This design was run with modified .lib files in place of the original ASAP7 PDK's. Gate delays, capacitances and power were changed (see the excerpt below), so these are not the results of the original ASAP7. The PDK's .lef, .gds and wire RC files are unchanged.

==> config.mk <==
export PLATFORM = asap7
export DESIGN_NAME = store_write_buffer
export DESIGN_NICKNAME = d
export VERILOG_FILES = /design/src/rtl/data_memory_pkg.sv /design/src/rtl/store_write_buffer.sv
export SDC_FILE = /design/constraint.sdc
export NUM_CORES = 1
export LEC_CHECK = 0
export ABC_CLOCK_PERIOD_IN_PS = 322
export BUFFER_PORTS_ARGS = -buffer_cell BUFx2_ASAP7_75t_R
export CAP_MARGIN = 20
export CORE_MARGIN = 1
export CORE_UTILIZATION = 23
export CORNER = TC
export CTS_CLUSTER_SIZE = 20
export DETAILED_ROUTE_END_ITERATION = 12
export PLACE_DENSITY = 0.43
export SYNTH_ARGS = -nofsm -noshare
export SYNTH_HDL_FRONTEND = slang
export SYNTH_SLANG_ARGS = --single-unit
export TC_NLDM_LIB_FILES = /design/modified/asap7sc7p5t_AO_RVT_TT_nldm_211120.lib /design/modified/asap7sc7p5t_INVBUF_RVT_TT_nldm_220122.lib /design/modified/asap7sc7p5t_OA_RVT_TT_nldm_211120.lib /design/modified/asap7sc7p5t_SIMPLE_RVT_TT_nldm_211120.lib /design/modified/asap7sc7p5t_SEQ_RVT_TT_nldm_220123.lib
export TNS_END_PERCENT = 20
==> constraint.sdc <==
# times in ps, capacitances in fF
create_clock -name clk_i -period 322 [get_ports clk_i]
set_input_delay 64.4 -clock clk_i [delete_from_list [all_inputs] [get_ports clk_i]]
set_output_delay 64.4 -clock clk_i [all_outputs]
set_load 2 [all_outputs]
==> src/rtl/data_memory_pkg.sv <==
// -----------------------------------------------------------------------------
// data_memory_pkg
// Shared types for the data-memory path: the data-cache address layout, the
// store width encoding, the port data width, and the store write buffer
// entry format.
//
// Address layout (32 bits, MSB first):
//   tag[19:0] | index[7:0] | chip_sel[1:0] | byte_sel[1:0]
// A "word" is identified by tag, index and chip_sel. byte_sel only selects
// a byte within that word.
// -----------------------------------------------------------------------------
package data_memory_pkg;

  localparam int PORT_WIDTH         = 32;
  localparam int WRITE_BUFFER_DEPTH = 4;

  typedef enum logic [1:0] {
    MEM_BYTE = 2'd0,
    MEM_HALF = 2'd1,
    MEM_WORD = 2'd2
  } mem_op_width_t;

  typedef struct packed {
    logic [19:0] tag;
    logic [7:0]  index;
    logic [1:0]  chip_sel;
    logic [1:0]  byte_sel;
  } data_cache_addr_t;

  typedef struct packed {
    data_cache_addr_t        address;
    logic [PORT_WIDTH-1:0]   data;
    mem_op_width_t           width;
  } write_buffer_entry_t;

  // True when both addresses refer to the same word; byte_sel is ignored.
  function automatic logic same_word(input data_cache_addr_t a,
                                     input data_cache_addr_t b);
    return (a.tag == b.tag) && (a.index == b.index) &&
           (a.chip_sel == b.chip_sel);
  endfunction

endpackage

==> src/rtl/store_write_buffer.sv <==
// -----------------------------------------------------------------------------
// store_write_buffer
// Circular FIFO of pending stores sitting between the store path of the data
// cache and memory. The head entry is presented to memory one request at a
// time; each request waits for a one-cycle acknowledge. In-flight loads are
// checked against every buffered store so the load path can stall or forward.
//
// Ports:
//   clk_i           clock, rising edge
//   rst_i           asynchronous active-high reset; discards all entries
//   write_buffer_i  push strobe, one cycle per store
//   address_i       store address
//   data_i          store data
//   data_width_i    store width
//   full_o          no free entry
//   empty_o         no valid entry
//   load_address_i  address of an in-flight load
//   load_match_o    a buffered store hits the same word as the load
//   mem_write_o     memory write request (head entry valid on mem_*_o)
//   mem_address_o   head entry address, 0 when not requesting
//   mem_data_o      head entry data, 0 when not requesting
//   mem_width_o     head entry width, 0 when not requesting
//   mem_done_i      memory write acknowledge, one cycle
// -----------------------------------------------------------------------------
module store_write_buffer
  import data_memory_pkg::*;
#(
  parameter int DEPTH = WRITE_BUFFER_DEPTH
) (
  input  logic                  clk_i,
  input  logic                  rst_i,
  input  logic                  write_buffer_i,
  input  data_cache_addr_t      address_i,
  input  logic [PORT_WIDTH-1:0] data_i,
  input  mem_op_width_t         data_width_i,
  output logic                  full_o,
  output logic                  empty_o,
  input  data_cache_addr_t      load_address_i,
  output logic                  load_match_o,
  output logic                  mem_write_o,
  output data_cache_addr_t      mem_address_o,
  output logic [PORT_WIDTH-1:0] mem_data_o,
  output mem_op_width_t         mem_width_o,
  input  logic                  mem_done_i
);

  localparam int PTR_W = $clog2(DEPTH);
  localparam int CNT_W = PTR_W + 1;

  typedef enum logic {
    S_IDLE,
    S_REQUEST
  } state_t;

  write_buffer_entry_t entries_q [DEPTH];

  logic [PTR_W-1:0] head_q, head_d;
  logic [PTR_W-1:0] tail_q, tail_d;
  logic [CNT_W-1:0] count_q, count_d;
  state_t           state_q, state_d;

  logic push_accept;
  logic pop;
  write_buffer_entry_t in_entry;
  write_buffer_entry_t out_entry;

  // Status flags come from the count register only, so they never depend
  // combinationally on this cycle's inputs.
  assign full_o  = (count_q == CNT_W'(DEPTH));
  assign empty_o = (count_q == '0);

  // A push while full is dropped even when the head retires this cycle.
  assign push_accept = write_buffer_i & ~full_o;
  assign pop         = (state_q == S_REQUEST) & mem_done_i;

  assign in_entry = '{address: address_i, data: data_i, width: data_width_i};

  // DEPTH is a power of two, so the pointers wrap DEPTH-1 -> 0 naturally.
  always_comb begin
    head_d  = head_q;
    tail_d  = tail_q;
    count_d = count_q;
    if (push_accept) begin
      tail_d = tail_q + PTR_W'(1);
    end
    if (pop) begin
      head_d = head_q + PTR_W'(1);
    end
    case ({push_accept, pop})
      2'b10:   count_d = count_q + CNT_W'(1);
      2'b01:   count_d = count_q - CNT_W'(1);
      default: count_d = count_q;
    endcase
  end

  // NOTE: control state (pointers, count, FSM) is reset because correctness
  // depends on it; the entry array is not, since an entry is only ever read
  // after it has been written and counted valid.
  always_ff @(posedge clk_i or posedge rst_i) begin
    if (rst_i) begin
      head_q  <= '0;
      tail_q  <= '0;
      count_q <= '0;
      state_q <= S_IDLE;
    end else begin
      head_q  <= head_d;
      tail_q  <= tail_d;
      count_q <= count_d;
      state_q <= state_d;
    end
  end

  always_ff @(posedge clk_i) begin
    if (push_accept) begin
      entries_q[tail_q] <= in_entry;
    end
  end

  // Request FSM. IDLE always lasts at least one cycle, which gives the
  // memory side a bubble between consecutive writes.
  always_comb begin
    state_d     = state_q;
    mem_write_o = 1'b0;
    unique case (state_q)
      S_IDLE: begin
        if (!empty_o) begin
          state_d = S_REQUEST;
        end
      end
      S_REQUEST: begin
        mem_write_o = 1'b1;
        if (mem_done_i) begin
          state_d = S_IDLE;
        end
      end
      default: state_d = S_IDLE;
    endcase
  end

  // Head entry cannot move during REQUEST (head only advances on the ack),
  // so the presented fields stay stable until acknowledged.
  assign out_entry     = mem_write_o ? entries_q[head_q] : '0;
  assign mem_address_o = out_entry.address;
  assign mem_data_o    = out_entry.data;
  assign mem_width_o   = out_entry.width;

  // Entry i is valid when its distance from head is below count. The entry
  // being pushed this cycle is not counted yet; the entry being acknowledged
  // still is, so a load never slips past a store that is still in flight.
  always_comb begin
    logic [PTR_W-1:0] offset;
    load_match_o = 1'b0;
    offset       = '0;
    for (int i = 0; i < DEPTH; i++) begin
      offset = PTR_W'(i) - head_q;
      if (({1'b0, offset} < count_q) &&
          same_word(entries_q[i].address, load_address_i)) begin
        load_match_o = 1'b1;
      end
    end
  end

endmodule

==> asap7_excerpts/config.mk <==
# Excerpt of asap7/config.mk
# The design's config.mk overrides what is set with ?=.
export DONT_USE_CELLS          = *x1p*_ASAP7* *xp*_ASAP7*
export DONT_USE_CELLS          += SDF* ICG*
export IO_PLACER_H             ?= M4
export IO_PLACER_V             ?= M5
export PLACE_DENSITY ?= 0.60
export MIN_ROUTING_LAYER       ?= M2
export MIN_CLK_ROUTING_LAYER   ?= M4
export MAX_ROUTING_LAYER       ?= M7
==> asap7_excerpts/tech.lef <==
# Excerpt of asap7/lef/asap7_tech_1x_201209.lef
LAYER M2
  TYPE ROUTING ;
  DIRECTION HORIZONTAL ;
  WIDTH 0.018 ;
  PITCH 0.045 0.036 ;
END M2
LAYER M3
  TYPE ROUTING ;
  DIRECTION VERTICAL ;
  PITCH 0.036 ;
  WIDTH 0.018 ;
END M3
LAYER M4
  TYPE ROUTING ;
  DIRECTION HORIZONTAL ;
  PITCH 0.048 ;
  WIDTH 0.024 ;
END M4
LAYER M5
  TYPE ROUTING ;
  DIRECTION VERTICAL ;
  PITCH 0.048 ;
  WIDTH 0.024 ;
END M5
LAYER M6
  TYPE ROUTING ;
  DIRECTION HORIZONTAL ;
  PITCH 0.064 ;
  WIDTH 0.032 ;
END M6
LAYER M7
  TYPE ROUTING ;
  DIRECTION VERTICAL ;
  PITCH 0.064 ;
  WIDTH 0.032 ;
  TYPE ROUTING ;
  DIRECTION VERTICAL ;
END M7
# Excerpt of asap7/lef/asap7sc7p5t_28_R_1x_220121a.lef
SITE asap7sc7p5t
  CLASS CORE ;
  SIZE 0.054 BY 0.270 ;
END asap7sc7p5t
==> asap7_excerpts/setRC.tcl <==
# Excerpt of asap7/setRC.tcl
# Resistance in kohm and capacitance in fF, per um of wire. Final timing uses extracted values instead.
set_layer_rc -layer M2 -resistance 4.62311E-02 -capacitance 1.84542E-01
set_layer_rc -layer M3 -resistance 3.63251E-02 -capacitance 1.53955E-01
set_layer_rc -layer M4 -resistance 2.03083E-02 -capacitance 1.89434E-01
set_layer_rc -layer M5 -resistance 1.93005E-02 -capacitance 1.71593E-01
set_layer_rc -layer M6 -resistance 1.18619E-02 -capacitance 1.76146E-01
set_layer_rc -layer M7 -resistance 1.25311E-02 -capacitance 1.47030E-01
set_wire_rc -signal -resistance 3.23151E-02 -capacitance 1.73323E-01
set_wire_rc -clock -resistance 5.13971E-02 -capacitance 1.44549E-01
==> asap7_excerpts/modified/cells.lib <==
/* modified .lib: these are not the original PDK's values */
/* Excerpt of the modified library that the flow read. It holds, for a selection of cell families,
   the type with the most total area after synthesis of run 1. It also covers part of the worst
   setup path after synthesis of run 1. Delay tables are given for some arcs of that path, cut to
   the rows and columns near its slews and loads. Of an arc's conditions, only those that set its
   delay on the path are kept. Further tables are examples, with their first few index points only.
   All files have the units and conditions of the first. Other cells, attributes and tables are
   omitted. */
/* /design/modified/asap7sc7p5t_AO_RVT_TT_nldm_211120.lib (modified) */
library (asap7sc7p5t_AO_RVT_TT_nldm_211120) {
  delay_model : table_lookup;
  capacitive_load_unit (1,ff);
  leakage_power_unit : "1pW";
  time_unit : "1ps";
  voltage_unit : "1V";
  nom_voltage : 0.7;
  lu_table_template (delay_template_7x7_x1) {
    variable_1 : input_net_transition;
    variable_2 : total_output_net_capacitance;
  }
  power_lut_template (power_template_7x7_x1) {
    variable_1 : input_transition_time;
    variable_2 : total_output_net_capacitance;
  }
  cell (AO21x1_ASAP7_75t_R) {
    area : 0.08748;
    leakage_power () {
      value : 124.973;
    }
    pin (Y) {
      direction : output;
      function : "(A1 * A2) + (B)";
      max_capacitance : 46.08;
      timing () {
        related_pin : "A1";
        timing_sense : positive_unate;
        timing_type : combinational;
        cell_rise (delay_template_7x7_x1) {
          index_1 ("5, 10");
          index_2 ("0.72, 1.44, 2.88");
          values ( \
            "12.7897, 15.2999, 19.8614", \
            "13.6395, 16.1486, 20.7058" \
          );
        }
      }
      internal_power () {
        related_pin : "B";
        when : "(!A1 * !A2)";
        rise_power (power_template_7x7_x1) {
          index_1 ("5, 10");
          index_2 ("0.72, 1.44, 2.88");
          values ( \
            "0.0747933, 0.0777932, 0.0802493", \
            "0.0717149, 0.0745454, 0.0770917" \
          );
        }
      }
    }
    pin (A1) {
      direction : input;
      capacitance : 0.717272;
      rise_capacitance : 0.717272;
      fall_capacitance : 0.706248;
    }
    pin (A2) {
      direction : input;
      capacitance : 0.735326;
      rise_capacitance : 0.735326;
      fall_capacitance : 0.734797;
    }
    pin (B) {
      direction : input;
      capacitance : 0.736251;
      rise_capacitance : 0.728218;
      fall_capacitance : 0.736251;
    }
  }
}
/* /design/modified/asap7sc7p5t_INVBUF_RVT_TT_nldm_220122.lib (modified) */
library (asap7sc7p5t_INVBUF_RVT_TT_nldm_211120) {
  lu_table_template (delay_template_7x7_x1) {
    variable_1 : input_net_transition;
    variable_2 : total_output_net_capacitance;
  }
  cell (BUFx2_ASAP7_75t_R) {
    area : 0.0729;
    leakage_power () {
      value : 163.711;
    }
    pin (Y) {
      direction : output;
      function : "A";
      max_capacitance : 92.16;
      timing () {
        related_pin : "A";
        timing_sense : positive_unate;
        timing_type : combinational;
        cell_fall (delay_template_7x7_x1) {
          index_1 ("5, 10, 20");
          index_2 ("2.88, 5.76, 11.52");
          values ( \
            "16.1383, 20.0854, 27.344", \
            "17.4185, 21.3661, 28.6251", \
            "20.1143, 24.0116, 31.3471" \
          );
        }
      }
    }
    pin (A) {
      direction : input;
      capacitance : 0.539622;
      rise_capacitance : 0.539622;
      fall_capacitance : 0.539572;
    }
  }
  cell (INVx1_ASAP7_75t_R) {
    area : 0.04374;
    leakage_power () {
      value : 41.4386;
    }
    pin (Y) {
      direction : output;
      function : "!A";
      max_capacitance : 46.08;
      timing () {
        related_pin : "A";
        timing_sense : negative_unate;
        timing_type : combinational;
        cell_rise (delay_template_7x7_x1) {
          index_1 ("5, 10");
          index_2 ("0.72, 1.44");
          values ( \
            "5.52572, 7.873", \
            "6.95949, 9.29272" \
          );
        }
      }
    }
    pin (A) {
      direction : input;
      capacitance : 0.650924;
      rise_capacitance : 0.650924;
      fall_capacitance : 0.650629;
    }
  }
}
/* /design/modified/asap7sc7p5t_OA_RVT_TT_nldm_211120.lib (modified) */
library (asap7sc7p5t_OA_RVT_TT_nldm_211120) {
  lu_table_template (delay_template_7x7_x1) {
    variable_1 : input_net_transition;
    variable_2 : total_output_net_capacitance;
  }
  cell (OA211x2_ASAP7_75t_R) {
    area : 0.11664;
    leakage_power () {
      value : 179.044;
    }
    pin (Y) {
      direction : output;
      function : "(A1 * B * C) + (A2 * B * C)";
      max_capacitance : 92.16;
      timing () {
        related_pin : "A1";
        timing_sense : positive_unate;
        timing_type : combinational;
        cell_rise (delay_template_7x7_x1) {
          index_1 ("5, 10");
          index_2 ("1.44, 2.88, 5.76");
          values ( \
            "27.0912, 31.4026, 38.601", \
            "28.5422, 32.859, 40.0488" \
          );
        }
      }
    }
    pin (A1) {
      direction : input;
      capacitance : 0.497854;
      rise_capacitance : 0.492785;
      fall_capacitance : 0.497854;
    }
    pin (A2) {
      direction : input;
      capacitance : 0.527246;
      rise_capacitance : 0.526984;
      fall_capacitance : 0.527246;
    }
    pin (B) {
      direction : input;
      capacitance : 0.401688;
      rise_capacitance : 0.401688;
      fall_capacitance : 0.3953;
    }
    pin (C) {
      direction : input;
      capacitance : 0.412543;
      rise_capacitance : 0.412543;
      fall_capacitance : 0.403773;
    }
  }
}
/* /design/modified/asap7sc7p5t_SIMPLE_RVT_TT_nldm_211120.lib (modified) */
library (asap7sc7p5t_SIMPLE_RVT_TT_nldm_211120) {
  lu_table_template (delay_template_7x7_x1) {
    variable_1 : input_net_transition;
    variable_2 : total_output_net_capacitance;
  }
  power_lut_template (power_template_7x7_x1) {
    variable_1 : input_transition_time;
    variable_2 : total_output_net_capacitance;
  }
  cell (AND4x1_ASAP7_75t_R) {
    area : 0.10206;
    leakage_power () {
      value : 90.2852;
    }
    pin (Y) {
      direction : output;
      function : "(A * B * C * D)";
      max_capacitance : 46.08;
    }
    pin (A) {
      direction : input;
      capacitance : 0.677867;
      rise_capacitance : 0.676548;
      fall_capacitance : 0.677867;
    }
    pin (B) {
      direction : input;
      capacitance : 0.629874;
      rise_capacitance : 0.629874;
      fall_capacitance : 0.616933;
    }
    pin (C) {
      direction : input;
      capacitance : 0.626207;
      rise_capacitance : 0.626207;
      fall_capacitance : 0.611143;
    }
    pin (D) {
      direction : input;
      capacitance : 0.647268;
      rise_capacitance : 0.647268;
      fall_capacitance : 0.632474;
    }
  }
  cell (AND5x1_ASAP7_75t_R) {
    area : 0.11664;
    pin (Y) {
      direction : output;
      function : "(A * B * C * D * E)";
      max_capacitance : 368.64;
      timing () {
        related_pin : "E";
        timing_sense : positive_unate;
        timing_type : combinational;
        cell_rise (delay_template_7x7_x1) {
          index_1 ("10, 20, 40");
          index_2 ("5.76, 11.52, 23.04");
          values ( \
            "61.0007, 84.308, 129.524", \
            "62.5763, 85.8759, 131.083", \
            "65.1035, 88.4214, 133.636" \
          );
        }
      }
    }
    pin (A) {
      direction : input;
      capacitance : 0.587618;
      rise_capacitance : 0.585439;
      fall_capacitance : 0.587618;
    }
    pin (B) {
      direction : input;
      capacitance : 0.533135;
      rise_capacitance : 0.533135;
      fall_capacitance : 0.520957;
    }
    pin (C) {
      direction : input;
      capacitance : 0.532077;
      rise_capacitance : 0.532077;
      fall_capacitance : 0.51857;
    }
    pin (D) {
      direction : input;
      capacitance : 0.533717;
      rise_capacitance : 0.533717;
      fall_capacitance : 0.519004;
    }
    pin (E) {
      direction : input;
      capacitance : 0.575727;
      rise_capacitance : 0.575727;
      fall_capacitance : 0.559871;
    }
  }
  cell (MAJx2_ASAP7_75t_R) {
    area : 0.13122;
    leakage_power () {
      value : 263.499;
    }
    pin (Y) {
      direction : output;
      function : "(A * B) + (A * C) + (B * C)";
      max_capacitance : 92.16;
      timing () {
        related_pin : "A";
        timing_sense : positive_unate;
        timing_type : combinational;
        cell_rise (delay_template_7x7_x1) {
          index_1 ("5, 10");
          index_2 ("1.44, 2.88");
          values ( \
            "25.0775, 29.5274", \
            "26.7845, 31.2256" \
          );
        }
      }
    }
    pin (A) {
      direction : input;
      capacitance : 0.872522;
      rise_capacitance : 0.871991;
      fall_capacitance : 0.872522;
    }
    pin (B) {
      direction : input;
      capacitance : 1.64646;
      rise_capacitance : 1.6334;
      fall_capacitance : 1.64646;
    }
    pin (C) {
      direction : input;
      capacitance : 1.40015;
      rise_capacitance : 1.40015;
      fall_capacitance : 1.39894;
    }
  }
  cell (NAND2x1_ASAP7_75t_R) {
    area : 0.08748;
    leakage_power () {
      value : 74.8131;
    }
    pin (Y) {
      direction : output;
      function : "(!A) + (!B)";
      max_capacitance : 46.08;
      timing () {
        related_pin : "A";
        timing_sense : negative_unate;
        timing_type : combinational;
        cell_rise (delay_template_7x7_x1) {
          index_1 ("5, 10, 20");
          index_2 ("0.72, 1.44");
          values ( \
            "11.8299, 15.2091", \
            "13.7854, 17.2756", \
            "17.9558, 21.3801" \
          );
        }
      }
    }
    pin (A) {
      direction : input;
      capacitance : 1.19812;
      rise_capacitance : 1.19812;
      fall_capacitance : 1.1543;
    }
    pin (B) {
      direction : input;
      capacitance : 1.1983;
      rise_capacitance : 1.1965;
      fall_capacitance : 1.1983;
    }
  }
  cell (NOR2x1_ASAP7_75t_R) {
    area : 0.08748;
    leakage_power () {
      value : 123.094;
    }
    pin (Y) {
      direction : output;
      function : "(!A * !B)";
      max_capacitance : 46.08;
      timing () {
        related_pin : "A";
        timing_sense : negative_unate;
        timing_type : combinational;
        cell_rise (delay_template_7x7_x1) {
          index_1 ("5, 10, 20");
          index_2 ("0.72, 1.44");
          values ( \
            "12.06, 15.7057", \
            "14.0138, 17.6883", \
            "17.1159, 21.2047" \
          );
        }
      }
      internal_power () {
        related_pin : "B";
        rise_power (power_template_7x7_x1) {
          index_1 ("5, 10");
          index_2 ("0.72, 1.44");
          values ( \
            "0.209835, 0.213947", \
            "0.203182, 0.20951" \
          );
        }
      }
    }
    pin (A) {
      direction : input;
      capacitance : 1.42193;
      rise_capacitance : 1.36852;
      fall_capacitance : 1.42193;
    }
    pin (B) {
      direction : input;
      capacitance : 1.4444;
      rise_capacitance : 1.4444;
      fall_capacitance : 1.44089;
    }
  }
  cell (OR4x1_ASAP7_75t_R) {
    area : 0.10206;
    leakage_power () {
      value : 137.682;
    }
    pin (Y) {
      direction : output;
      function : "(A) + (B) + (C) + (D)";
      max_capacitance : 46.08;
    }
    pin (A) {
      direction : input;
      capacitance : 0.679639;
      rise_capacitance : 0.679639;
      fall_capacitance : 0.675448;
    }
    pin (B) {
      direction : input;
      capacitance : 0.629115;
      rise_capacitance : 0.616824;
      fall_capacitance : 0.629115;
    }
    pin (C) {
      direction : input;
      capacitance : 0.624466;
      rise_capacitance : 0.612213;
      fall_capacitance : 0.624466;
    }
    pin (D) {
      direction : input;
      capacitance : 0.646644;
      rise_capacitance : 0.632463;
      fall_capacitance : 0.646644;
    }
  }
  cell (OR4x2_ASAP7_75t_R) {
    area : 0.11664;
    pin (Y) {
      direction : output;
      function : "(A) + (B) + (C) + (D)";
      max_capacitance : 92.16;
      timing () {
        related_pin : "B";
        timing_sense : positive_unate;
        timing_type : combinational;
        cell_rise (delay_template_7x7_x1) {
          index_1 ("5, 10, 20, 40");
          index_2 ("1.44, 2.88, 5.76");
          values ( \
            "14.5191, 17.4829, 22.9161", \
            "16.1515, 19.1134, 24.5523", \
            "19.1845, 22.1324, 27.5719", \
            "23.9226, 26.9242, 32.414" \
          );
        }
      }
    }
    pin (A) {
      direction : input;
      capacitance : 0.677447;
      rise_capacitance : 0.677447;
      fall_capacitance : 0.67629;
    }
    pin (B) {
      direction : input;
      capacitance : 0.628798;
      rise_capacitance : 0.615438;
      fall_capacitance : 0.628798;
    }
    pin (C) {
      direction : input;
      capacitance : 0.625089;
      rise_capacitance : 0.612117;
      fall_capacitance : 0.625089;
    }
    pin (D) {
      direction : input;
      capacitance : 0.644941;
      rise_capacitance : 0.630916;
      fall_capacitance : 0.644941;
    }
  }
  cell (TIEHIx1_ASAP7_75t_R) {
    area : 0.04374;
    leakage_power () {
      value : 1.22757;
    }
    pin (H) {
      direction : output;
      function : "1";
    }
  }
  cell (XOR2x2_ASAP7_75t_R) {
    area : 0.16038;
    leakage_power () {
      value : 339.799;
    }
    pin (Y) {
      direction : output;
      function : "(A * !B) + (!A * B)";
      max_capacitance : 92.16;
      timing () {
        related_pin : "B";
        timing_sense : negative_unate;
        timing_type : combinational;
        when : "A";
        cell_rise (delay_template_7x7_x1) {
          index_1 ("10, 20");
          index_2 ("1.44, 2.88, 5.76");
          values ( \
            "43.5291, 48.3432, 56.5854", \
            "47.929, 52.7425, 61.0091" \
          );
        }
      }
    }
    pin (A) {
      direction : input;
      capacitance : 1.2155;
      rise_capacitance : 1.10767;
      fall_capacitance : 1.2155;
    }
    pin (B) {
      direction : input;
      capacitance : 1.28308;
      rise_capacitance : 1.28308;
      fall_capacitance : 1.27292;
    }
  }
}
/* /design/modified/asap7sc7p5t_SEQ_RVT_TT_nldm_220123.lib (modified) */
library (asap7sc7p5t_SEQ_RVT_TT_nldm_220123) {
  lu_table_template (delay_template_7x7) {
    variable_1 : input_net_transition;
    variable_2 : total_output_net_capacitance;
  }
  power_lut_template (passive_power_template_7x1) {
    variable_1 : input_transition_time;
  }
  cell (DFFHQNx1_ASAP7_75t_R) {
    area : 0.2916;
    leakage_power () {
      value : 275.684;
    }
    pin (QN) {
      direction : output;
      function : "IQN";
      max_capacitance : 46.08;
      timing () {
        related_pin : "CLK";
        timing_sense : non_unate;
        timing_type : rising_edge;
        cell_rise (delay_template_7x7) {
          index_1 ("5, 10");
          index_2 ("0.72, 1.44, 2.88");
          values ( \
            "34.6953, 38.3013, 44.1742", \
            "35.9724, 39.5824, 45.4566" \
          );
        }
      }
    }
    pin (CLK) {
      direction : input;
      capacitance : 0.645641;
      rise_capacitance : 0.645275;
      fall_capacitance : 0.645641;
      internal_power () {
        when : "(!D * !QN)";
        fall_power (passive_power_template_7x1) {
          index_1 ("5, 10, 20");
          values ( \
            "0.395948, 0.393579, 0.389509" \
          );
        }
      }
    }
    pin (D) {
      direction : input;
      capacitance : 0.759998;
      rise_capacitance : 0.759998;
      fall_capacitance : 0.75576;
    }
    ff (IQN,IQNN) {
      clocked_on : "CLK";
      next_state : "!D";
    }
  }
}
(results with the modified .lib)
Yosys cells after proc, flatten, opt, wreduce, memory -nomap -nowiden. Memories as Yosys holds them, arrays and structs flattened. Cells that the tools add are included.

$add $sub $neg: 8. Magnitude comparators: 4. Equal/unequal tests: 15. Mux-type cells: 12. Bitwise gates (word level): 4. Reduce and logical (&&, ||, !) cells: 14.

Operator list (count): $eq 20x20->1 (4); $mux 66 (1); $eq 8x8->1 (4); $logic_and 1x1->1 (12); $lt 2x3->1 (4); $mux 1 (9); $eq 2x2->1 (4); $pmux 3 s2 (1); $add 2x1->2 const B (2); $sub 1x2->2 const A (2); $sub 2x2->2 const A (2); $add 3x1->3 const B (1); $eq 3x3->1 const B (1); $logic_not 3->1 (1); $sub 3x1->3 const B (1); $and 1x1->1 (2); $eq 2x1->1 const B (1); $eq 2x2->1 const B (1); $not 1->1 (2); $pmux 1 s2 (1); $reduce_bool 2->1 (1).

Register bits after elaboration: 8. Memory bits (writable): 264. Bits of input ports: 102. Output and inout bits: 70. Word-level logic and storage cells: 62. Memories kept: 1.

Memories: entries_q (words 4, width 66, read ports 5, clocked after memory_dff 0, write ports 1, line store_write_buffer.sv:55) `write_buffer_entry_t entries_q [DEPTH];`.

Longest topological paths before layout. Gate-level depths: netlist of run 1.

Word-level depth: 8. Depth in mapped cells: 9. Depth with buffers taken out: 5.

Worst setup path before layout of run 1. Ideal clock, no wire load.

Path type: input port to output port. Start point: input load_address_i[13] (netlist bit). End point: output load_match_o. Arrival: 246.0 ps. Required time: 257.6 ps. Setup slack: 11.6 ps. Stages: 6. Path buffers: 1. Path through: BUFx2 > XOR2x2 > AND4x1 > AND4x1 > AND5x1 > OR4x2.

Word-level cells in the longest chain between the ends: 8. Elaborated cells on any way between the ends: 20. Those cells by class: eq/ne (4); mux (4); reduce/logical (12).

Ends and longest elaborated chain: from (decl) (line store_write_buffer.sv:38) `input data_cache_addr_t load_address_i,`; $eq 20x20->1 (line data_memory_pkg.sv:39) `return (a.tag == b.tag) && (a.index == b.index) &&`; $logic_and 1x1->1 (2 in series) (line data_memory_pkg.sv:39); $logic_and 1x1->1 (line store_write_buffer.sv:156) `if (({1'b0, offset} < count_q) &&`; $mux 1 (3 in series) (line store_write_buffer.sv:156); $mux 1 (*) (line store_write_buffer.sv:156); to (decl) (line store_write_buffer.sv:39) `output logic load_match_o,`.

Mark *: on every way between the ends. The rest lies on a longest branch, timed or not.

The excerpt's cells in the synthesized netlist of run 1.
Instances and area: DFFHQNx1 (count 264, area 76.982 sq um); NOR2x1 (count 267, area 23.357 sq um); AO21x1 (count 266, area 23.270 sq um); OA211x2 (count 134, area 15.630 sq um); XOR2x2 (count 97, area 15.557 sq um); NAND2x1 (count 136, area 11.897 sq um); BUFx2 (count 85, area 6.196 sq um); INVx1 (count 140, area 6.124 sq um); AND4x1 (count 29, area 2.960 sq um); OR4x1 (count 4, area 0.408 sq um); AND5x1 (count 3, area 0.350 sq um); MAJx2 (count 2, area 0.262 sq um); OR4x2 (count 1, area 0.117 sq um); TIEHIx1 (count 1, area 0.044 sq um); other types (18) (count 186, area 25.369 sq um); all cells (count 1615, area 208.523 sq um).

Slew, load and delay along the worst setup path after synthesis of run 1. Ideal clock, no wire load.

Path type: input port to output port. Input arrival: 64.4 ps.

Arc by arc: BUFx2 (timing arc A to Y, transitions fall to fall, slew at the input 0.0 ps, load capacitance 5.55 fF, cell delay 18.5 ps, output arrival 82.9 ps); XOR2x2 (timing arc B to Y, transitions fall to rise, slew at the input 17.2 ps, load capacitance 0.63 fF, cell delay 44.0 ps, output arrival 126.9 ps); AND4x1 (timing arc C to Y, transitions rise to rise, slew at the input 11.9 ps, load capacitance 0.63 fF, cell delay 29.7 ps, output arrival 156.6 ps); AND4x1 (timing arc C to Y, transitions rise to rise, slew at the input 13.7 ps, load capacitance 0.58 fF, cell delay 29.7 ps, output arrival 186.3 ps); AND5x1 (timing arc E to Y, transitions rise to rise, slew at the input 13.3 ps, load capacitance 0.62 fF, cell delay 40.7 ps, output arrival 227.0 ps); OR4x2 (timing arc B to Y, transitions rise to rise, slew at the input 15.7 ps, load capacitance 2.00 fF, cell delay 19.0 ps, output arrival 246.0 ps).

Arrival: 246.0 ps. Required time: 257.6 ps. Setup slack: 11.6 ps.

(results with the modified .lib)
==> impl_results.rst, run 1 <==
.. list-table::
   :header-rows: 1

   * - Metric
     - Value
   * - Cell repeated most along the worst path
     - AND4x1_ASAP7_75t_R
   * - Worst min path class
     - in2reg
   * - Unrepaired setup endpoints after global routing
     - true
   * - Total leakage power
     - between 200 and 250 nW
   * - Antenna cell count
     - 0
   * - Post-synth top area share
     - between 30% and 40%
   * - Delay of the slowest critical-path stage
     - approximately 50 ps
   * - Post-Place Cells
     - around 2000
   * - Critical path data required time
     - around 260 ps
   * - DRC errors left
     - 0
   * - CP Buf/Inv Count
     - 1
   * - Violated checks
     - negative setup slack
   * - Post-route worst setup slack
     - -47.5 ps
   * - Signal arrival time at the worst endpoint
     - between 300 and 400 ps
   * - Core footprint
     - 901 um2
   * - Kind of launch point of the worst setup path
     - register
   * - Final global-route overflow total
     - 0
   * - Reported max-cap violation count
     - 0
   * - GRT Max-Usage Layer
     - M2
   * - Slew at the pin with the worst max-slew slack
     - about 150 ps
   * - Dpl hpwl
     - approximately 3900 um
   * - Synth Cell Area
     - 209 um2
   * - Synth area leader
     - DFFHQNx1_ASAP7_75t_R
   * - Worst vdd rail ir drop
     - 6.10 mV
   * - Average instance area after synthesis
     - 0.129 um2
   * - Worst Hold Margin
     - 14.4 ps
   * - M4 routing resource usage after global routing
     - under 10%
   * - Period Utilization, post-route
     - 115%
   * - Buffer depth of the longest clock path
     - 3
   * - Worst setup slack after placement
     - -20.7 ps
   * - Post-detailed-route count of antenna-violating nets
     - 0
   * - Global routing M3 resource utilization
     - approximately an eighth
   * - CP max-delay cell
     - DFFHQNx1_ASAP7_75t_R
   * - Overall die area
     - ~1000 um2
   * - Min cycle time layout
     - roughly 370 ps
   * - Result of the run
     - finished, violations left
   * - All-Layer GR Usage
     - under 10%
   * - Inserted Clock Buffers
     - 20
   * - Worst slew margin relative to its limit
     - between 50% and 60%
   * - Initial Util
     - 23.1%
   * - Max Transition Viols Final
     - 0
   * - Chip Width
     - 32.1 um
   * - #FFs+latches synth
     - ~270
   * - Placer's final routability congestion estimate
     - 0.573
   * - Area Overhead vs Synth
     - 18.8%
   * - CTS H-tree depth
     - 1
   * - Share of layout cells above drive strength 1
     - between 40 and 50%
   * - Final nets
     - approximately 2000
   * - Via-to-Cell Ratio
     - between 6 and 7
   * - Cell Rows
     - 111
   * - Total count of hold-check failures in the final report
     - 0
   * - # port buffers
     - roughly 170
   * - Post-cts hold buffer count
     - 0
   * - Setup-violating endpoint count in the final report
     - between 60 and 70
   * - Die Y
     - 32.1 um
   * - Critical path start-end classification
     - reg2out
   * - PnR Total Power
     - roughly 0.007 W
   * - Clock sink count
     - 272
   * - Post-route setup TNS
     - -1502 ps
   * - Final cell count without fillers
     - approximately 2100
   * - Maximum number of pins on one net before global-route repair
     - 68
   * - M2 routing resource usage after global routing
     - between 10% and 20%
   * - Crit Path Max Fanout
     - 3
   * - Timing-limited maximum frequency
     - roughly 2.7 GHz
   * - Clk slew on worst S/H paths
     - between 10 and 15 ps
   * - DR vias
     - approximately 14000
   * - CTS root buf
     - BUFx8_ASAP7_75t_R
   * - Critical Path End Type
     - primary output
   * - Later-pin clock latency in the skew report
     - 68 ps
   * - Yosys warning count
     - 1
   * - Mean routed wirelength per cell
     - roughly 2.7 um
   * - Post-synthesis instance total
     - around 1600
   * - Wire length of the first global-routing pass
     - 8100 um
   * - Number of global-route vias before repair
     - 13000
   * - Library cells used by synthesis
     - 32
   * - Largest delay share family, worst path
     - simple AND/OR/NAND/NOR gates
   * - Total power divided by cell area
     - between 20000 and 30000 nW/um2
   * - Number of search-and-repair iterations in the first detailed-routing pass
     - 4
   * - Initial drt markers
     - 210
   * - Top cells by area, synth
     - DFFHQNx1_ASAP7_75t_R 37%, NOR2x1_ASAP7_75t_R 11%, AO21x1_ASAP7_75t_R 11%, OA211x2_ASAP7_75t_R 7.5%, XOR2x2_ASAP7_75t_R 7.5%
   * - Sequential area share after synthesis
     - 38.4%
   * - Crit-path cells
     - XOR2x2 > AND4x1 > AND4x1 > OA211x2 > OR4x2 > BUFx3
   * - Final WL
     - roughly 6000 um
   * - Maximum clock skew at final layout
     - about 6.7 ps
   * - Io pins
     - ~170
   * - TritonCTS clock tree
     - done
-- final cells by class --
type	count	area (um2)
Fill cell	4010	654
Multi-Input combinational cell	1058	109
Sequential cell	272	80.1
Timing Repair Buffer	354	35.4
Tap cell	278	8.11
Clock buffer	21	6.30
Inverter	140	6.15
Clock inverter	15	1.82
Tie cell	8	0.350
-- per-stage QoR --
stage	area, um2	utilization [%]
after floorplan	209	-
after CTS	241	26.8
after global placement	226	25.1
after detailed placement	226	25.1
final	248	27.5
after global routing	248	27.5
-- registers in the layout (all words and copies together) (netlist names) --
signal and count:
count_q 3, entries_q 264, head_q 2, state_q 1, tail_q 2
-- repair_timing --
item                       4_1_cts  5_1_grt
gates resized for setup         79       46
setup buffers                   29       30
cloned                          10        8
setup endpoints to repair       67       67
pin swaps                       47       45
-- layout by cell type, fill, tap and decap left out, types with 3 or more instances in the layout --
cell type and count:
AND2x2_ASAP7_75t_R 3, AND3x1_ASAP7_75t_R 6, AND4x1_ASAP7_75t_R 29, AND5x1_ASAP7_75t_R 3
AO21x1_ASAP7_75t_R 266, BUFx10_ASAP7_75t_R 7, BUFx12f_ASAP7_75t_R 12, BUFx16f_ASAP7_75t_R 24
BUFx2_ASAP7_75t_R 148, BUFx3_ASAP7_75t_R 146, BUFx6f_ASAP7_75t_R 32, BUFx8_ASAP7_75t_R 3
DFFASRHQNx1_ASAP7_75t_R 8, DFFHQNx1_ASAP7_75t_R 261, DFFHQNx2_ASAP7_75t_R 3, INVx1_ASAP7_75t_R 141
INVx2_ASAP7_75t_R 3, INVx3_ASAP7_75t_R 5, NAND2x1_ASAP7_75t_R 104, NAND2x2_ASAP7_75t_R 33
NOR2x1_ASAP7_75t_R 267, OA211x2_ASAP7_75t_R 134, OA21x2_ASAP7_75t_R 73, OR2x2_ASAP7_75t_R 3
OR4x1_ASAP7_75t_R 4, TIEHIx1_ASAP7_75t_R 8, XNOR2x2_ASAP7_75t_R 23, XOR2x2_ASAP7_75t_R 97
-- cell families (layout without fill, tap and decap cells) --
group           after synthesis  after routing  share of synthesized area (%)
compound gates              483            483                           22.9
xor+xnor                    120            120                           9.23
fa+ha+maj                     2              2                          0.126
buf+inv                     284            530                           10.0
flops                       272            272                           38.4
other cells                   1              8                         0.0210
simple gates                453            453                           19.3
-- report_power, final --
part	internal [W]	switching (W)	leakage, nW
registers	0.00136	0.000563	74.7
clock network	0.000410	0.000487	13.0
logic	0.00204	0.00195	157
-- per-layer routing --
metal | vias to the layer above | routed length, um
M4 | 129 | 371
M6 | 0 | 0
M5 | 0 | 306
M1 | 5753 | -
M2 | 7997 | 2510
M7 | - | 0
M3 | 608 | 2680
-- final timing paths --
kind	start	end	slack [ps]	cells past startpoint
max in group asynchronous	rst_i	tail_q[0]	289	2
min in group asynchronous	rst_i	count_q[2]	15	2
worst max-delay path	entries_q[2][62]	load_match_o	-48	6
worst min register to register	state_q	state_q	47	1
worst max register to register	count_q[0]	entries_q[3][1]	31	7
worst min-delay path	data_i[6]	entries_q[2][8]	14	2
-- synthesized netlist by cell type --
| cell | count |
|---|---|
| AND5x1_ASAP7_75t_R | 3 |
| AND3x1_ASAP7_75t_R | 6 |
| NAND2x2_ASAP7_75t_R | 1 |
| TIEHIx1_ASAP7_75t_R | 1 |
| AND2x2_ASAP7_75t_R | 3 |
| OR4x2_ASAP7_75t_R | 1 |
| BUFx3_ASAP7_75t_R | 21 |
| AOI22x1_ASAP7_75t_R | 1 |
| XNOR2x2_ASAP7_75t_R | 23 |
| NAND2x1_ASAP7_75t_R | 136 |
| OA21x2_ASAP7_75t_R | 73 |
| AOI211x1_ASAP7_75t_R | 2 |
| BUFx5_ASAP7_75t_R | 4 |
| DFFASRHQNx1_ASAP7_75t_R | 8 |
| XOR2x2_ASAP7_75t_R | 97 |
| OAI21x1_ASAP7_75t_R | 1 |
| AO21x1_ASAP7_75t_R | 266 |
| BUFx6f_ASAP7_75t_R | 23 |
| NOR2x1_ASAP7_75t_R | 267 |
| OA22x2_ASAP7_75t_R | 2 |
| BUFx2_ASAP7_75t_R | 85 |
| OR4x1_ASAP7_75t_R | 4 |
| AND4x1_ASAP7_75t_R | 29 |
| AO32x1_ASAP7_75t_R | 1 |
| AOI21x1_ASAP7_75t_R | 2 |
| MAJx2_ASAP7_75t_R | 2 |
| DFFHQNx1_ASAP7_75t_R | 264 |
| OR2x2_ASAP7_75t_R | 3 |
| BUFx12f_ASAP7_75t_R | 11 |
| INVx1_ASAP7_75t_R | 140 |
| OA211x2_ASAP7_75t_R | 134 |
| AOI221x1_ASAP7_75t_R | 1 |
(Power assumes the default switching activity.)
==> run 2, diff against run 1 <==
--- a/config.mk
+++ b/config.mk
@@ -8,7 +8,7 @@
 export ABC_CLOCK_PERIOD_IN_PS = 322
 export BUFFER_PORTS_ARGS = -buffer_cell BUFx2_ASAP7_75t_R
 export CAP_MARGIN = 20
-export CORE_MARGIN = 1
+export CORE_MARGIN = 0.5
 export CORE_UTILIZATION = 23
 export CORNER = TC
 export CTS_CLUSTER_SIZE = 20
(results with the modified .lib)
==> run 2 against run 1 <==
Effect of this change: clock power fell by 3.0%; the flow still finishes with violations (negative setup slack); highest routed layer unchanged; via count is 1.6% lower; first-iteration DRC count increased by 44%; register-to-register slack worse by 86 ps; global-route usage rose by 0.26 points; count of clock-buffer cells in the layout is 1 lower; routed wire length is 3.2% lower; combinational power down 2%; sequential power hardly changed; clock skew is 0.45 ps higher.
==> impl_results.rst, run 2 (same netlist as run 1, synthesis figures left out) <==
.. list-table::
   :header-rows: 1

   * - Metric
     - Value
   * - Result of the run
     - finished, violations left (unchanged)
   * - Violated checks
     - negative setup slack (unchanged)
   * - Critical path start-end classification
     - reg2reg (was reg2out)
   * - Io pins
     - 172 (unchanged)
   * - Dpl hpwl
     - 3760 um (was 3910 um)
   * - Later-pin clock latency in the skew report
     - 69 ps (was 68 ps)
   * - Share of layout cells above drive strength 1
     - 39.1% (was 40.8%)
   * - Final cell count without fillers
     - 2109 (was 2146)
   * - FF-to-FF path depth
     - 6 (was 7)
   * - Critical path data required time
     - 384 ps (was 258 ps)
   * - Maximum number of pins on one net before global-route repair
     - 74 (was 68)
   * - Mean routed wirelength per cell
     - 2.69 um (was 2.73 um)
   * - Overall die area
     - 968 um2 (was 1030 um2)
   * - Buffer depth of the longest clock path
     - 3 (unchanged)
   * - Layout filler cell count
     - 4000 (was 4010)
   * - Area Overhead vs Synth
     - 17.1% (was 18.8%)
   * - Signal arrival time at the worst endpoint
     - 439 ps (was 305 ps)
   * - Max FFs per register
     - 264 (unchanged)
   * - Post-detailed-route count of antenna-violating nets
     - 0 (unchanged)
   * - Die Y
     - 31.1 um (was 32.1 um)
   * - Worst setup slack after placement
     - -25.5 ps (was -20.7 ps)
   * - Worst vdd rail ir drop
     - 7.22 mV (was 6.10 mV)
   * - Via-to-Cell Ratio
     - 6.76 (was 6.75)
   * - Register with the highest flop count
     - entries_q (unchanged)
   * - Hold endpoint
     - entries_q[3][25] (was entries_q[2][8])
   * - Period Utilization, post-route
     - 117% (was 115%)
   * - Number of global-route vias before repair
     - 12800 (was 13000)
   * - Endpoint of the most critical register-to-register path
     - entries_q[3][34] (was entries_q[3][1])
   * - Initial drt markers
     - 302 (was 210)
   * - Initial Util
     - 23.2% (was 23.1%)
   * - Chip Width
     - 31.1 um (was 32.1 um)
   * - Antenna cell count
     - 0 (unchanged)
   * - Wire length of the first global-routing pass
     - 7900 um (was 8100 um)
   * - Total power divided by cell area
     - 27400 nW/um2 (was 27500 nW/um2)
   * - Launch point of the worst hold path
     - data_i[23] (was data_i[6])
   * - TritonCTS clock tree
     - done (unchanged)
   * - Register-to-register setup slack
     - -55 ps (was 31 ps)
   * - Timing-limited maximum frequency
     - 2.65 GHz (was 2.71 GHz)
   * - Placer's final routability congestion estimate
     - 0.559 (was 0.573)
   * - Post-Place Cells
     - 2019 (was 2033)
   * - Total count of hold-check failures in the final report
     - 0 (unchanged)
   * - CTS H-tree depth
     - 1 (unchanged)
   * - Number of search-and-repair iterations in the first detailed-routing pass
     - 4 (unchanged)
   * - Final nets
     - 1923 (was 1956)
   * - Setup-violating endpoint count in the final report
     - 98 (was 65)
   * - Commonest non-fill, non-tap cell in the layout
     - AO21x1_ASAP7_75t_R (was NOR2x1_ASAP7_75t_R)
   * - Crit Path Max Fanout
     - 73 (was 3)
   * - Cell Rows
     - 111 (unchanged)
   * - Clock sink count
     - 272 (unchanged)
   * - Min cycle time layout
     - 377 ps (was 370 ps)
   * - Final global-route overflow total
     - 0 (unchanged)
   * - Worst hold path stage count
     - 2 (unchanged)
   * - All-Layer GR Usage
     - 6.72% (was 6.45%)
   * - DRC errors left
     - 0 (unchanged)
   * - Slew at the pin with the worst max-slew slack
     - 311 ps (was 148 ps)
   * - Critical Path End Type
     - register (was primary output)
   * - DR vias
     - 14300 (was 14500)
   * - Core footprint
     - 900 um2 (was 901 um2)
   * - Post-cts hold buffer count
     - 0 (unchanged)
   * - Kind of launch point of the worst setup path
     - register (unchanged)
   * - Inserted Clock Buffers
     - 20 (unchanged)
   * - Post-route worst setup slack
     - -55.2 ps (was -47.5 ps)
   * - CTS root buf
     - BUFx8_ASAP7_75t_R (unchanged)
   * - Clk slew on worst S/H paths
     - 15 ps (was 14 ps)
   * - # port buffers
     - 169 (unchanged)
   * - Worst min path class
     - in2reg (unchanged)
   * - Unrepaired setup endpoints after global routing
     - true (unchanged)
   * - Worst slew margin relative to its limit
     - 2.70% (was 53.8%)
   * - Total leakage power
     - 240 nW (was 244 nW)
   * - PnR Total Power
     - 0.00670 W (was 0.00681 W)
   * - Reported max-cap violation count
     - 0 (unchanged)
   * - Max Transition Viols Final
     - 0 (unchanged)
   * - FF-to-FF Start
     - count_q[0] (unchanged)
   * - Final WL
     - 5680 um (was 5870 um)
   * - Commonest cells after routing, fill and taps aside
     - 266 x AO21x1_ASAP7_75t_R, 263 x NOR2x1_ASAP7_75t_R, 263 x DFFHQNx1_ASAP7_75t_R (was 267 x NOR2x1_ASAP7_75t_R, 266 x AO21x1_ASAP7_75t_R, 261 x DFFHQNx1_ASAP7_75t_R)
   * - Maximum clock skew at final layout
     - 7.12 ps (was 6.67 ps)
   * - Biggest registers after layout
     - entries_q x264, count_q x3 (unchanged)
## run 2: cell types whose count changed in the layout (fill, tap and decap cells not counted), moves of 6 or more
cell	before	now
BUFx12f_ASAP7_75t_R	12	18
BUFx3_ASAP7_75t_R	146	126
BUFx6f_ASAP7_75t_R	32	17
NAND2x1_ASAP7_75t_R	104	118
NAND2x2_ASAP7_75t_R	33	19
## run 2: through the flow
stage / TNS [ps] / area, um2 / util (%) / hold slack (ps)
after global routing: -3216 / 244 / 27.1 / 6.92
after floorplan: 0 / 209 / - / 42.9
final: -1738 / 244 / 27.1 / 11.1
after detailed placement: -25.5 / 225 / 25.0 / 47.4
after CTS: -1425 / 240 / 26.7 / 6.45
after global placement: -24.9 / 225 / 25.0 / 46.3
## run 2: routing by layer
layer | part of all wire, % | wire length, um | vias to the layer above | GRT usage (%)
M1 | - | - | 5683 | -
M2 | 44 | 2470 | 7896 | 16.1
M3 | 46 | 2640 | 541 | 13.2
M4 | 6.1 | 348 | 132 | 1.56
M5 | 3.8 | 218 | 0 | 1.80
M6 | 0 | 0 | 0 | 0
M7 | 0 | 0 | - | 0
## run 2: how the worst max path moves through the flow
stage	cells past startpoint	from	slack [ps]	end
2_1_floorplan	6	load_address_i[13]	12	load_match_o
3_3_place_gp	7	load_address_i[8]	-25	load_match_o
3_5_place_dp	7	load_address_i[10]	-25	load_match_o
4_1_cts	6	entries_q[3][60]	-55	load_match_o
5_1_grt	6	count_q[0]	-72	entries_q[3][34]
6_report	6	count_q[0]	-55	entries_q[3][34]
## run 2: what timing repair did
action / 4_1_cts / 5_1_grt
hold endpoints to repair: 0 / 0
setup buffers: 23 / 18
gates cloned: 11 / 6
setup endpoints to repair: 67 / 133
gates resized for setup: 93 / 33
pin swaps: 41 / 36
## run 2: worst max-delay path: stages, from the launching register on
cell and delay [ps]:
DFFASRHQNx1_ASAP7_75t_R 60, NAND2x2_ASAP7_75t_R 32, OA21x2_ASAP7_75t_R 41, AND3x1_ASAP7_75t_R 39, BUFx24_ASAP7_75t_R 27, NOR2x1_ASAP7_75t_R 47
AO21x1_ASAP7_75t_R 24
## run 2: report_power, final
part / switching, W / internal [W] / total (W)
Combinational: 0.00191 / 0.00199 / 0.00390
Clock: 0.000482 / 0.000388 / 0.000870
Sequential: 0.000566 / 0.00136 / 0.00193
## run 2: area by class of cell
cell class	count	area (um2)	area share, %
clock buffer	20	5.98	2.45
sequential	272	80.0	32.8
tie	8	0.350	0.143
multi-input combinational	1058	109	44.6
tap	278	8.11	3.32
inverter	140	6.15	2.52
timing repair buffer	321	33.1	13.5
clock inverter	12	1.68	0.686
==> run 3, diff against run 2 <==
==> constraint.sdc (replaced) <==
# times in ps, capacitances in fF
create_clock -name clk_i -period 322 [get_ports clk_i]
set_input_delay 32.2 -clock clk_i [delete_from_list [all_inputs] [get_ports clk_i]]
set_output_delay 32.2 -clock clk_i [all_outputs]
set_load 2 [all_outputs]
(results with the modified .lib)
==> run 3 against run 2 <==
Effect of this change: highest routed layer unchanged; non-clock buffer count is 98 higher; final cell count is 4.8% higher; register-to-register slack improved by 87 ps; sequential power hardly changed; largest cell class unchanged; count of clock-buffer cells in the layout rose by 1; maximum frequency rose by 9.6%; routed wire length shrank 2.0%; total power fell by 2.3%; the flow still finishes with violations (negative setup slack); largest power group unchanged; sequential share of layout area decreased by 0.46 points; clock power is 2% higher.
==> impl_results.rst, run 3 (same netlist as run 1, synthesis figures left out) <==
.. list-table::
   :header-rows: 1

   * - Metric
     - Value
   * - Result of the run
     - finished, violations left (unchanged)
   * - Violated checks
     - negative setup slack (unchanged)
   * - CTS root buf
     - BUFx8_ASAP7_75t_R (unchanged)
   * - Wire length the detailed router placed on M2
     - 2400 um (was 2470 um)
   * - CTS H-tree depth
     - 1 (unchanged)
   * - Layout filler cell count
     - 4141 (was 4000)
   * - Post-Layout Inst Area
     - 248 um2 (was 244 um2)
   * - Critical Path Stages
     - 6 (unchanged)
   * - Cell Area, Placed
     - 220 um2 (was 225 um2)
   * - Mean routed wirelength per cell
     - 2.52 um (was 2.69 um)
   * - Max Transition Viols Final
     - 0 (unchanged)
   * - Total leakage power
     - 240 nW (about the same)
   * - DRC errors left
     - 0 (unchanged)
   * - Commonest cells after routing, fill and taps aside
     - 301 x BUFx2_ASAP7_75t_R, 267 x NOR2x1_ASAP7_75t_R, 266 x AO21x1_ASAP7_75t_R (was 266 x AO21x1_ASAP7_75t_R, 263 x NOR2x1_ASAP7_75t_R, 263 x DFFHQNx1_ASAP7_75t_R)
   * - Worst setup slack after placement
     - 24.8 ps (was -25.5 ps)
   * - Worst hold path stage count
     - 4 (was 2)
   * - Critical path start-end classification
     - reg2out (was reg2reg)
   * - Clock sink count
     - 272 (unchanged)
   * - Wire length of the first global-routing pass
     - 7890 um (was 7900 um)
   * - All-Layer GR Usage
     - 6.64% (was 6.72%)
   * - Final global-route overflow total
     - 0 (unchanged)
   * - Final WL
     - 5570 um (was 5680 um)
   * - Crit Path Max Fanout
     - 2 (was 73)
   * - Antenna cell count
     - 0 (unchanged)
   * - DR vias
     - 14600 (was 14300)
   * - Later-pin clock latency in the skew report
     - 66 ps (was 69 ps)
   * - Commonest non-fill, non-tap cell in the layout
     - BUFx2_ASAP7_75t_R (was AO21x1_ASAP7_75t_R)
   * - Biggest registers after layout
     - entries_q x264, count_q x3 (unchanged)
   * - Worst min path class
     - in2reg (unchanged)
   * - Max FFs per register
     - 264 (unchanged)
   * - Register with the highest flop count
     - entries_q (unchanged)
   * - Unrepaired setup endpoints after global routing
     - true (unchanged)
   * - Core footprint
     - 900 um2 (unchanged)
   * - Timing-limited maximum frequency
     - 2.91 GHz (was 2.65 GHz)
   * - Period Utilization, post-route
     - 107% (was 117%)
   * - Io pins
     - 172 (unchanged)
   * - Share of layout cells above drive strength 1
     - 42.7% (was 39.1%)
   * - CP max-delay cell
     - XOR2x2_ASAP7_75t_R (was DFFASRHQNx1_ASAP7_75t_R)
   * - Crit-path cells
     - XOR2x2 > AND4x1 > AND4x1 > AND5x1 > OR4x2 > BUFx3 (was NAND2x2 > OA21x2 > AND3x1 > BUFx24 > NOR2x1 > AO21x1)
   * - Critical Path End Type
     - primary output (was register)
   * - Slew at the pin with the worst max-slew slack
     - 125 ps (was 311 ps)
   * - # port buffers
     - 169 (unchanged)
   * - Signal arrival time at the worst endpoint
     - 312 ps (was 439 ps)
   * - CP Buf/Inv Count
     - 1 (unchanged)
   * - Kind of launch point of the worst setup path
     - register (unchanged)
   * - TritonCTS clock tree
     - done (unchanged)
   * - Number of global-route vias before repair
     - 13300 (was 12800)
   * - Worst slew margin relative to its limit
     - 61.0% (was 2.70%)
   * - Number of search-and-repair iterations in the first detailed-routing pass
     - 4 (unchanged)
   * - Post-route worst setup slack
     - -22.2 ps (was -55.2 ps)
   * - Die Y
     - 31.1 um (unchanged)
   * - FF-to-FF path depth
     - 8 (was 6)
   * - Chip Width
     - 31.1 um (unchanged)
   * - Area Overhead vs Synth
     - 18.9% (was 17.1%)
   * - Via-to-Cell Ratio
     - 6.60 (was 6.76)
   * - Dpl hpwl
     - 3760 um (about the same)
   * - Reported max-cap violation count
     - 0 (unchanged)
   * - Post-detailed-route count of antenna-violating nets
     - 0 (unchanged)
   * - Maximum clock skew at final layout
     - 4.90 ps (was 7.12 ps)
   * - Total power divided by cell area
     - 26400 nW/um2 (was 27400 nW/um2)
   * - Worst vdd rail ir drop
     - 6.35 mV (was 7.22 mV)
   * - Buffer depth of the longest clock path
     - 3 (unchanged)
   * - Cell Rows
     - 111 (unchanged)
   * - Setup-violating endpoint count in the final report
     - 34 (was 98)
   * - Clk slew on worst S/H paths
     - 14 ps (was 15 ps)
   * - Placer's final routability congestion estimate
     - 0.542 (was 0.559)
   * - Largest delay share family, worst path
     - simple AND/OR/NAND/NOR gates (unchanged)
   * - Register-to-register setup slack
     - 32 ps (was -55 ps)
   * - Final nets
     - 2021 (was 1923)
   * - Inserted Clock Buffers
     - 20 (unchanged)
   * - Critical path data required time
     - 290 ps (was 384 ps)
   * - Initial Util
     - 23.2% (unchanged)
   * - Initial drt markers
     - 272 (was 302)
   * - Delay of the slowest critical-path stage
     - 53 ps (was 60 ps)
   * - Min cycle time layout
     - 344 ps (was 377 ps)
   * - Total count of hold-check failures in the final report
     - 0 (unchanged)
   * - Maximum number of pins on one net before global-route repair
     - 68 (was 74)
   * - M4 routed WL
     - 297 um (was 348 um)
   * - Length of routed M3 wiring
     - 2650 um (was 2640 um)
   * - Overall die area
     - 968 um2 (unchanged)
   * - Cell repeated most along the worst path
     - AND4x1_ASAP7_75t_R
==> run 3: cell types whose count changed in the layout (fill, tap and decap cells not counted), moves of 4 or more <==
cell	before	now
BUFx2_ASAP7_75t_R	144	301
BUFx3_ASAP7_75t_R	126	80
BUFx12f_ASAP7_75t_R	18	4
NAND2x1_ASAP7_75t_R	118	107
NAND2x2_ASAP7_75t_R	19	30
BUFx10_ASAP7_75t_R	8	3
BUFx6f_ASAP7_75t_R	17	21
NOR2x1_ASAP7_75t_R	263	267
NOR2x2_ASAP7_75t_R	4	0
==> run 3: stage by stage <==
stage	utilization [%]	total power, W	hold slack [ps]	TNS [ps]	cells
floorplan	-	0.00479	35.8	0	1622
global placement	24.5	0.00530	46.4	0	1973
detailed placement	24.5	0.00532	46.7	0	1973
CTS	26.8	0.00638	0.669	-102	2176
global route	27.5	0.00683	3.58	-805	2211
finish	27.5	0.00655	7.91	-198	2211
==> run 3: layout make-up <==
type	count	area (um2)	area share (%)
multi-input combinational	1058	109	44.1
tap	278	8.11	3.27
clock inverter	15	1.27	0.512
timing repair buffer	419	36.3	14.7
tie	8	0.350	0.141
inverter	140	6.15	2.48
sequential	272	80.1	32.3
clock buffer	21	6.30	2.54
==> run 3: worst reg2reg max path: stages (launching register included) <==
cell and delay [ps]:
DFFASRHQNx1_ASAP7_75t_R 51, BUFx6f_ASAP7_75t_R 18, NAND2x2_ASAP7_75t_R 17, OA21x2_ASAP7_75t_R 39
AND3x1_ASAP7_75t_R 38, BUFx3_ASAP7_75t_R 20, BUFx10_ASAP7_75t_R 23, NOR2x1_ASAP7_75t_R 60
AO21x1_ASAP7_75t_R 21
==> run 3: power by group <==
| group | switching [W] | leakage (nW) | internal [W] |
|---|---|---|---|
| logic | 0.00186 | 153 | 0.00186 |
| registers | 0.000587 | 74.8 | 0.00136 |
| clock network | 0.000480 | 12.8 | 0.000406 |
| total | 0.00292 | 240 | 0.00362 |
==> run 3: path summary, 6_finish.rpt <==
| kind | start | to |
|---|---|---|
| min | address_i[19] | entries_q[2][53] |
| max in group asynchronous | rst_i | head_q[0] |
| max | entries_q[0][42] | load_match_o |
| max reg2reg | count_q[0] | entries_q[1][51] |
| min in group asynchronous | rst_i | state_q |
| min reg2reg | state_q | state_q |
==> run 3: layer usage <==
metal	up-vias	global-route usage [%]	part of all wire, %
M7	-	0	0
M2	8059	15.7	43
M6	0	0	0
M1	5883	-	-
M4	137	1.36	5.3
M5	0	1.70	3.9
M3	518	13.5	48
==> run 3: repair_timing <==
action	CTS	global route
endpoints found under the hold margin	272	0
resized for setup	21	46
cloned	1	6
pin swaps	13	27
setup endpoints to repair	30	67
hold buffers	136	0
setup buffers	30	30
